**src/rtl/vel_ramp_ctrl.sv**
```systemverilog
// vel_ramp_ctrl: stepped speed ramp with brake and dead-time
// on direction reversal, plus emergency stop.
module vel_ramp_ctrl #(
  parameter int unsigned STEP_CYCLES = 50000,
  parameter int unsigned DEAD_CYCLES = 25000
) (
  input  logic       clk_i,
  input  logic       rst_ni,
  input  logic       cmd_valid_i,
  input  logic [2:0] cmd_vel_i,
  input  logic       cmd_dir_i,
  output logic       cmd_ready_o,
  input  logic       estop_i,
  output logic [2:0] velCase_o,
  output logic       dir_o,
  output logic       done_o
);

  localparam logic [15:0] STEP_LAST = 16'(STEP_CYCLES - 1);
  localparam logic [15:0] DEAD_LAST = 16'(DEAD_CYCLES - 1);

  typedef enum logic [2:0] {
    IDLE,
    RAMP,
    BRAKE,
    DEAD,
    ESTOP
  } state_e;

  state_e      state_q, state_d;
  logic [2:0]  vel_q, vel_d;
  logic        dir_q, dir_d;
  logic        done_q, done_d;
  logic [15:0] tmr_q, tmr_d;
  logic [15:0] dcnt_q, dcnt_d;
  logic [2:0]  tgt_q, tgt_d;
  logic        ldir_q, ldir_d;
  logic [2:0]  tgt_in;
  logic [2:0]  vel_step;

  assign tgt_in   = (cmd_vel_i > 3'd5) ? 3'd5 : cmd_vel_i;
  assign vel_step = (vel_q < tgt_q) ? vel_q + 3'd1
                                    : vel_q - 3'd1;

  assign cmd_ready_o = (state_q == IDLE) && !estop_i;
  assign velCase_o   = vel_q;
  assign dir_o       = dir_q;
  assign done_o      = done_q;

  // State and datapath registers
  always_ff @(posedge clk_i or negedge rst_ni) begin
    if (!rst_ni) begin
      state_q <= IDLE;
      vel_q   <= 3'd0;
      dir_q   <= 1'b0;
      done_q  <= 1'b0;
      tmr_q   <= 16'd0;
      dcnt_q  <= 16'd0;
      tgt_q   <= 3'd0;
      ldir_q  <= 1'b0;
    end else begin
      state_q <= state_d;
      vel_q   <= vel_d;
      dir_q   <= dir_d;
      done_q  <= done_d;
      tmr_q   <= tmr_d;
      dcnt_q  <= dcnt_d;
      tgt_q   <= tgt_d;
      ldir_q  <= ldir_d;
    end
  end

  // Next-state logic; estop overrides everything
  always_comb begin
    state_d = state_q;
    vel_d   = vel_q;
    dir_d   = dir_q;
    done_d  = 1'b0;
    tmr_d   = tmr_q;
    dcnt_d  = dcnt_q;
    tgt_d   = tgt_q;
    ldir_d  = ldir_q;
    if (estop_i) begin
      state_d = ESTOP;
      vel_d   = 3'd0;
      tmr_d   = 16'd0;
      dcnt_d  = 16'd0;
    end else begin
      unique case (state_q)
        IDLE: begin
          if (cmd_valid_i) begin
            tgt_d  = tgt_in;
            ldir_d = cmd_dir_i;
            tmr_d  = 16'd0;
            dcnt_d = 16'd0;
            if (cmd_dir_i == dir_q) begin
              if (tgt_in == vel_q) done_d = 1'b1;
              else state_d = RAMP;
            end else if (vel_q != 3'd0) begin
              state_d = BRAKE;
            end else begin
              state_d = DEAD;
            end
          end
        end
        RAMP: begin
          if (tmr_q == STEP_LAST) begin
            tmr_d = 16'd0;
            vel_d = vel_step;
            if (vel_step == tgt_q) begin
              state_d = IDLE;
              done_d  = 1'b1;
            end
          end else begin
            tmr_d = tmr_q + 16'd1;
          end
        end
        BRAKE: begin
          if (tmr_q == STEP_LAST) begin
            tmr_d = 16'd0;
            vel_d = vel_q - 3'd1;
            if (vel_q == 3'd1) begin
              state_d = DEAD;
              dcnt_d  = 16'd0;
            end
          end else begin
            tmr_d = tmr_q + 16'd1;
          end
        end
        DEAD: begin
          if (dcnt_q == DEAD_LAST) begin
            dcnt_d = 16'd0;
            dir_d  = ldir_q;
            if (tgt_q == 3'd0) begin
              state_d = IDLE;
              done_d  = 1'b1;
            end else begin
              state_d = RAMP;
              tmr_d   = 16'd0;
            end
          end else begin
            dcnt_d = dcnt_q + 16'd1;
          end
        end
        ESTOP: state_d = IDLE;
        default: state_d = IDLE;
      endcase
    end
  end

endmodule

```
**config.mk**
```make
export PLATFORM = asap7
export DESIGN_NAME = vel_ramp_ctrl
export DESIGN_NICKNAME = d
export VERILOG_FILES = /design/src/rtl/vel_ramp_ctrl.sv
export SDC_FILE = /design/constraint.sdc
export NUM_CORES = 1
export LEC_CHECK = 0
export ABC_AREA = 1
export BUFFER_PORTS_ARGS = -buffer_cell BUFx2_ASAP7_75t_R
export CAP_MARGIN = 20
export CORE_MARGIN = 1
export CORE_UTILIZATION = 49
export CORNER = WC
export DETAILED_ROUTE_END_ITERATION = 8
export GPL_TIMING_DRIVEN = 0
export MAX_ROUTING_LAYER = M5
export PLACE_DENSITY = 0.79
export SLEW_MARGIN = 0
export SYNTH_ARGS = -nofsm -noshare
export SYNTH_HDL_FRONTEND = slang
export SYNTH_SLANG_ARGS = --single-unit
```
**constraint.sdc**
```tcl
# times in ps, capacitances in fF
create_clock -name clk_i -period 410 [get_ports clk_i]
set_input_delay 82 -clock clk_i [delete_from_list [all_inputs] [get_ports clk_i]]
set_output_delay 82 -clock clk_i [all_outputs]
set_load 5 [all_outputs]
```
### Yosys cells after proc, flatten, opt, wreduce, memory -nomap -nowiden

Cells that the tools add are included.

| word-level totals | value |
|---|---|
| register bits after elaboration | 44 |
| input bits | 8 |
| output and inout port bits | 6 |
| word-level logic and storage cells | 85 |

| operators by class | value |
|---|---|
| mux-type cells | 38 |
| bitwise logic cells | 1 |
| magnitude comparators | 2 |
| equality and inequality tests | 17 |
| add/sub/neg operators | 4 |
| reductions and logical operators | 15 |

Operator list:

| operator | count |
|---|---|
| $mux 16 | 9 |
| $pmux 16 s3 | 2 |
| $mux 3 | 14 |
| $add 16x1->16 const B | 2 |
| $ne 3x3->1 const B | 7 |
| $eq 16x15->1 const B | 1 |
| $eq 16x16->1 const B | 1 |
| $pmux 3 s4 | 1 |
| $mux 1 | 10 |
| $reduce_and 3->1 | 3 |
| $reduce_and 4->1 | 2 |
| $reduce_bool 4->1 | 2 |
| $reduce_and 7->1 | 1 |
| $eq 3x1->1 const B | 2 |
| $eq 3x2->1 const B | 2 |
| $eq 3x3->1 | 2 |
| $logic_not 3->1 | 2 |
| $pmux 3 s2 | 1 |
| $reduce_bool 3->1 | 2 |
| $ne 4x4->1 const B | 1 |
| $add 3x1->3 const B | 1 |
| $gt 3x3->1 const B | 1 |
| $lt 3x3->1 | 1 |
| $pmux 1 s3 | 1 |
| 6 further kinds | 6 |

### Longest topological paths before layout

Gate-level depths: netlist (run 1).

| logic depth | value |
|---|---|
| depth in word-level cells | 8 |
| depth in mapped cells | 12 |
| gate-level depth less buffers | 11 |

### Worst setup path before layout (run 1)

No wires, ideal clock.

| timing path | value |
|---|---|
| path kind | reg2reg |
| start | register tmr_q[0] |
| end | register tmr_q[12] |
| arrival | 411.2 ps |
| stages on the path, launching flop included | 9 |
| data required time | 370.0 ps |
| slack | -41.2 ps |
| period minus slack after synthesis | 451.2 ps |
| path buffers | 0 |
| path through | DFFASRHQNx1 > NOR2x2 > NAND2x2 > NOR3x2 > NAND3x2 > NOR2x2 > AND2x2 > XOR2x2 > OAI22x1 |

| between the ends | value |
|---|---|
| longest elaborated chain between the ends | 4 |
| elaborated cells on any way between the ends | 5 |
| those cells by class | add/sub (1); eq/ne (1); mux (3) |

RTL lines:

| what | line | text |
|---|---|---|
| start: declaration | 34 | `logic [15:0] tmr_q, tmr_d;` |
| start signal: assignment | 66 | `tmr_q <= tmr_d;` |
| $add 16x1->16 or $eq 16x16->1 (tied branches) | n/a |  |
| $mux 16 * | 107, 119 |  |
| $pmux 16 s3 * | 89 | `unique case (state_q)` |
| $mux 16 * | 83 | `if (estop_i) begin` |

Mark *: on every way between the ends. The rest lies on a longest branch, timed or not.
A chain may end at the register's enable or synchronous reset.

### Final worst setup path (run 1)

| timing path | value |
|---|---|
| start | register vel_q[1], in the netlist velCase_o[1] |
| end | register state_q[0] |

| between the ends | value |
|---|---|
| longest elaborated chain between the ends | 6 |
| elaborated cells on any way between the ends | 17 |
| those cells by class | add/sub (2); order compare (1); eq/ne (6); mux (6); reduce/logical (2) |

RTL lines:

| what | line | text |
|---|---|---|
| start: declaration | 31 | `logic [2:0] vel_q, vel_d;` |
| start signal: assignment | 63 | `vel_q <= vel_d;` |
| parallel branches: the longest is 6 deep, another holds $sub 3x1->3 | n/a |  |
| end signal: assignment | 62 | `state_q <= state_d;` |
| end: declaration | 30 | `state_e state_q, state_d;` |

Parallel ways; which one is timed is not known. The select of a mux whose other input is x is not followed.

==> out/metrics.csv, run 1 <==
stage;metric;value;unit
global_route;gr usage total;10.7;%
sta;RSZ-0062 raised after global routing;yes;
global_route;largest net degree at the start of global routing;45;
floorplan;Rows;37;
cells_and_area;commonest non-fill, non-tap cell in the layout;BUFx2;
critical_path;crit-path max FO;7;
sta;Fmax achieved;2250;MHz
logic_synthesis;mean post-synth cell area;0.134;µm²
routing;M3 wire len;560;µm
cts;CTS tree;done;
run;max_cap viols;0;
floorplan;Placeable Area;100;µm²
routing;Pre-antenna DRT Iters;2;
logic_synthesis;Ys Warns;1;
cells_and_area;fillers;473;
cells_and_area;ANT cells;0;
global_route;first-pass GRT wire length;1610;µm
critical_path;R2R Path Start;velCase_o[1];
sta;final worst setup slack;-34.8;ps
routing;1st-iter DRT viols;69;
cells_and_area;layout cell share with drive strength beyond 1;46.0;%
critical_path;r2r setup slk;-35;ps
power_and_ir_drop;static leakage;819;nW
critical_path;Worst R2R End;state_q[0];
sta;# setup viols final;34;
cts;TritonCTS buffer count;5;
critical_path;crit path from;velCase_o[1];
critical_path;Critical Path RT;472;ps
critical_path;Arrival @ worst endpoint;506;ps
logic_synthesis;Yosys top cell by area;DFFASRHQNx1;
critical_path;crit start category;flop;
cts;H-tree levels;2;
sta;max-slew violation count;0;
logic_synthesis;Seq/Total Area, Yosys;33.5;%
place;dpl cells;501;
floorplan;Initial Utilization;49.6;%
cells_and_area;fin nets;537;
logic_synthesis;library cells used by synthesis;36;
power_and_ir_drop;Max rail drop VDD;1.81;mV
routing;Routed Antenna Nets;0;
critical_path;R2R cell count;11;
cells_and_area;final core occ;66.3;%
cts;Root Buffer;BUFx2;
global_route;grt ovf;0;
place;GP Congestion;0.589;
critical_path;Crit Path Class;reg2reg;
floorplan;Die ar.;146;µm²
sta;Tmin final;445;ps
floorplan;Die Y;12.1;µm
cells_and_area;area of the multi-input gates;30.4;µm²
run_status;status;finished with violations;
power_and_ir_drop;PD cells;3110;nW/µm²
routing;DR vias;3762;
routing;DRC violations left;0;
routing;detailed-routed wire length on M4;70;µm
routing;Routed WL per cell;1.69;µm
place;port bufs;12;
logic_synthesis;Yosys top cell area share;33.5;%
cts;clk slew on worst S/H paths;72;ps
run_status;failing checks;negative setup slack;
cts;worst skew pair latency;87;ps
cts;Clock Path Buffers;2;
cells_and_area;most frequent cells in the layout;84 x BUFx2, 44 x DFFASRHQNx1, 44 x TIEHIx1, 38 x INVx1;
sta;Worst Max-Slew Pin Slew;115;ps
logic_synthesis;top post-synthesis cells by area;DFFASRHQNx1 33%, NAND2x1 6.9%, NOR2x1 6.0%;
routing;WL M2;373;µm
logic_synthesis;Async SR Flop Fraction;100;%
place;dpl hpwl;625;µm
sta;Slew HR;64.0;%
logic_synthesis;Post-synth top flop;DFFASRHQNx1;
routing;Vias/cell;6.23;
cells_and_area;FF/Latch Area;16.7;µm²
global_route;vias in the first global route;3567;
cts;clock sinks;44;
sta;Worst Skew;10.2;ps
cells_and_area;Syn-to-layout area delta;33.5;%
sta;crit share post-route;108;%
worst_hold_path;Hold Crit Class;in2async;
floorplan;io pins;14;
cells_and_area;Non-Filler Instances;604;
routing;Post-Route WL;1020;µm
critical_path;Worst Setup EP;state_q[0];
sta;Fin. Hold Viols;0;
critical_path;CP Capture Type;flop;
logic_synthesis;netlist area before placement;49.8;µm²
logic_synthesis;synthesis-stage register bit count;44;
floorplan;Die X;12.1;µm
logic_synthesis;Syn Inst Count;372;
worst max-delay path: stages (launching register included):
cell and delay [ps]:
DFFASRHQNx1 108, BUFx6f 43, NOR2x1 29, NOR2x1 30
BUFx3 39, NAND2x1 23, AOI21x1 19, NOR2x1 30
INVx1 22, AOI21x1 30, OAI21x1 22, NAND2x1 21
layout make-up:
cell class / instances / area share [%]
flip-flops and latches: 44 / 25.1
repair buffers: 109 / 14.3
plain buffers: 13 / 2.41
multi-input cells: 246 / 45.7
well taps: 74 / 3.24
tie cells: 44 / 2.89
repair inverters: 1 / 0.0877
clock buffers: 5 / 0.548
clock inverters: 3 / 0.416
inverters: 65 / 5.26
routing by layer:
| layer | global-route usage, % | part of all wire [%] | vias up |
|---|---|---|---|
| M6 | - | 0 | 0 |
| M7 | - | 0 | - |
| M1 | - | - | 1467 |
| M4 | 1.38 | 6.9 | 15 |
| M5 | 1.40 | 1.3 | 0 |
| M3 | 18.7 | 55 | 181 |
| M2 | 18.1 | 37 | 2099 |
how the worst min path moves through the flow:
stage / from / end / cells after the start / slack, ps
floorplan: rst_ni / dcnt_q[0] / 0 / 54
global placement: tmr_q[15] / tmr_q[15] / 1 / 83
detailed placement: tmr_q[15] / tmr_q[15] / 1 / 86
CTS: cmd_dir_i / ldir_q / 2 / 12
global route: rst_ni / dcnt_q[1] / 2 / 9
finish: rst_ni / dcnt_q[1] / 2 / 13
cell usage after synthesis (all sizes together) (5+ instances only):
| library cell | n |
|---|---|
| AOI21 | 13 |
| XOR2 | 19 |
| OAI21 | 20 |
| DFFASRHQN | 44 |
| BUF | 16 |
| AO22 | 7 |
| OR3 | 10 |
| NAND3 | 13 |
| AND3 | 10 |
| AND2 | 9 |
| OAI22 | 18 |
| AND4 | 7 |
| AO21 | 13 |
| OA21 | 5 |
| XNOR2 | 6 |
| NOR3 | 7 |
| INV | 65 |
| NOR2 | 38 |
| NAND2 | 43 |
logic make-up after synthesis:
group	after synthesis	share of synthesized area, %
simple gates	138	29.1
compound gates	83	20.1
buf+inv	81	9.13
flops	44	33.5
xor+xnor	25	8.08
other cells	1	0.0878
per-stage QoR:
step | TNS, ps | hold WS [ps] | power (W) | setup slack, ps | instance area, µm²
final | -346 | 13.4 | 0.000207 | -34.8 | 66.5
after global routing | -701 | 8.84 | 0.000215 | -48.4 | 66.5
after CTS | -193 | 12.1 | 0.000196 | -23.2 | 63.2
after detailed placement | -1832 | 86.3 | 0.000128 | -74.7 | 55.3
after global placement | -1678 | 82.6 | 0.000127 | -72.4 | 55.3
after floorplan | -638 | 53.8 | 0.000119 | -38.6 | 52.2
flip-flops by register name, summed over array words and instances, names as in the netlist:
| name | cells |
|---|---|
| dcnt_q | 16 |
| dir_o | 1 |
| done_o | 1 |
| ldir_q | 1 |
| state_q | 3 |
| tgt_q | 3 |
| tmr_q | 16 |
| velCase_o | 3 |
power by group:
group / switching, W / internal (W) / leakage, nW
logic: 0.0000496 / 0.0000394 / 726
clock network: 0.0000365 / 0.0000135 / 9.31
registers: 0.00000283 / 0.0000641 / 84.1
total: 0.0000889 / 0.000117 / 819
what timing repair did:
action	4_1_cts	5_1_grt
setup buffers	75	18
gates resized for setup	47	43
hold endpoints to repair	0	13
cloned	2	0
setup endpoints to repair	39	40
pin swaps	48	47
hold buffers	0	1
Power figures use the tool's default switching activity.
==> run 2: changes to the inputs <==
--- a/config.mk
+++ b/config.mk
@@ -14,7 +14,8 @@
 export DETAILED_ROUTE_END_ITERATION = 8
 export GPL_TIMING_DRIVEN = 0
 export MAX_ROUTING_LAYER = M5
-export PLACE_DENSITY = 0.79
+export PLACE_DENSITY = 0.77
+export SKIP_LAST_GASP = 1
 export SLEW_MARGIN = 0
 export SYNTH_ARGS = -nofsm -noshare
 export SYNTH_HDL_FRONTEND = slang
==> constraint.sdc (replaced) <==
# times in ps, capacitances in fF
create_clock -name clk_i -period 500 [get_ports clk_i]
set_input_delay 100 -clock clk_i [delete_from_list [all_inputs] [get_ports clk_i]]
set_output_delay 100 -clock clk_i [all_outputs]
set_load 5 [all_outputs]
==> run 2 against run 1 <==
The flow now finishes without violations. Via count shrank 9.9%. Register-to-register slack gained 47 ps. Core utilization shrank 8.8 points. Flip-flop and latch count is the same. Combinational power shrank 43%. Die area is the same. Worst hold slack gained 13 ps. Global-route usage shrank 1.5 points. Setup slack gained 47 ps. Critical endpoint is now tmr_q[15]. Largest cell class unchanged.
==> out/metrics.csv, run 2 (synthesized netlist as in run 1, its figures left out) <==
stage;metric;value;unit
critical_path;Critical Path RT;554;ps
sta;Fin. Hold Viols;0;
floorplan;Die ar.;146;µm²
sta;Worst Skew;10.1;ps
cells_and_area;most frequent cells in the layout;55 x INVx1, 50 x BUFx2, 44 x DFFASRHQNx1, 44 x TIEHIx1, 39 x NAND2x1;
cells_and_area;FF/Latch Area;16.7;µm²
routing;Routed Antenna Nets;0;
critical_path;R2R cell count;8;
critical_path;crit start category;flop;
global_route;largest net degree at the start of global routing;45;
sta;max-slew violation count;0;
sta;Tmin final;488;ps
global_route;grt ovf;0;
run;max_cap viols;0;
critical_path;CP Capture Type;flop;
worst_hold_path;Hold Crit Class;in2async;
floorplan;Die Y;12.1;µm
place;port bufs;12;
place;dpl hpwl;631;µm
critical_path;Arrival @ worst endpoint;541;ps
power_and_ir_drop;Final Power;0.000150;W
sta;# setup viols final;0;
cells_and_area;biggest regs;dcnt_q (16), tmr_q (16);
routing;Vias/cell;6.33;
routing;M3 wire len;447;µm
sta;crit share post-route;97.5;%
cts;Clock Path Buffers;2;
sta;Fmax achieved;2050;MHz
floorplan;io pins;14;
floorplan;Die X;12.1;µm
cts;CTS tree;done;
routing;1st-iter DRT viols;62;
routing;Routed WL per cell;1.61;µm
critical_path;Crit Path Class;reg2reg;
cells_and_area;fin nets;468;
cells_and_area;Non-Filler Instances;535;
global_route;gr usage total;9.23;%
global_route;vias in the first global route;3089;
cts;clock sinks;44;
power_and_ir_drop;static leakage;605;nW
routing;Pre-antenna DRT Iters;3;
cells_and_area;layout cell share with drive strength beyond 1;28.0;%
cts;TritonCTS buffer count;5;
floorplan;Rows;37;
cells_and_area;Syn-to-layout area delta;15.7;%
global_route;first-pass GRT wire length;1390;µm
floorplan;Placeable Area;100;µm²
routing;WL M2;347;µm
cts;Root Buffer;BUFx2;
power_and_ir_drop;Max rail drop VDD;1.32;mV
floorplan;Initial Utilization;49.6;%
place;dpl cells;501;
cts;worst skew pair latency;84;ps
cells_and_area;commonest non-fill, non-tap cell in the layout;INVx1;
routing;DRC violations left;0;
cts;H-tree levels;2;
routing;Post-Route WL;859;µm
place;GP Congestion;0.593;
power_and_ir_drop;PD cells;2600;nW/µm²
cells_and_area;fillers;524;
sta;Slew HR;66.6;%
routing;DR vias;3389;
sta;Worst Max-Slew Pin Slew;107;ps
routing;detailed-routed wire length on M4;52;µm
cts;clk slew on worst S/H paths;65;ps
run_status;status;finished clean;
critical_path;crit-path max FO;10;
cells_and_area;area of the multi-input gates;28.5;µm²
cells_and_area;ANT cells;0;
## run 2: report_power, final
| part | switching, W | leakage, nW | internal (W) |
|---|---|---|---|
| Clock | 0.0000268 | 11.0 | 0.0000169 |
| Combinational | 0.0000321 | 510 | 0.0000181 |
| Sequential | 0.00000307 | 84.1 | 0.0000525 |
## run 2: worst paths after layout
| check | from | to | slack (ps) |
|---|---|---|---|
| min in group clk_i | cmd_dir_i | ldir_q | 37 |
| hold / removal | rst_ni | ldir_q | 27 |
| hold reg to reg | tmr_q[15] | tmr_q[15] | 82 |
| max in group asynchronous | rst_ni | dcnt_q[13] | 370 |
| setup reg to reg | state_q[0] | tmr_q[15] | 12 |
| setup / recovery | state_q[0] | tmr_q[15] | 12 |
## run 2: repair_timing
item	CTS	global route
setup buffers	3	20
setup endpoints to repair	3	15
endpoints found under the hold margin	0	2
resized for setup	0	1
hold buffers	0	1
## run 2: worst max-delay path, cell delays in order (launching register included)
cell	delay (ps)
DFFASRHQNx1	129
INVx1	55
AND3x1	59
NOR2x1	25
INVx1	41
NAND3x2	41
INVx2	48
AOI21x1	36
OAI21x1	23
## run 2: metrics by stage
stage	setup TNS [ps]	worst slack, ps	utilization (%)	hold slack [ps]	cell area (µm²)
after floorplan	0	48.8	-	71.8	51.7
final	0	12.5	57.4	26.8	57.6
after detailed placement	0	2.23	54.5	83.5	54.7
after global routing	-6.42	-3.88	57.4	23.0	57.6
after global placement	0	4.17	54.5	82.0	54.7
after CTS	0	4.13	55.5	38.0	55.7
## run 2: per-layer routing
metal | vias to the layer above | track usage (%) | share of wire [%]
M1 | 1333 | - | -
M2 | 1916 | 16.7 | 40
M3 | 125 | 15.0 | 52
M4 | 15 | 1.43 | 6.1
M5 | 0 | 1.20 | 1.3
M6 | 0 | - | 0
M7 | - | - | 0
## run 2: area by class of cell
type	count	area share [%]
inverter	65	5.29
clock buffer	7	1.11
multi-input combinational	246	49.5
tie	44	3.34
buffer	16	2.63
tap	74	3.74
timing repair buffer	38	5.31
clock inverter	1	0.126
sequential	44	28.9
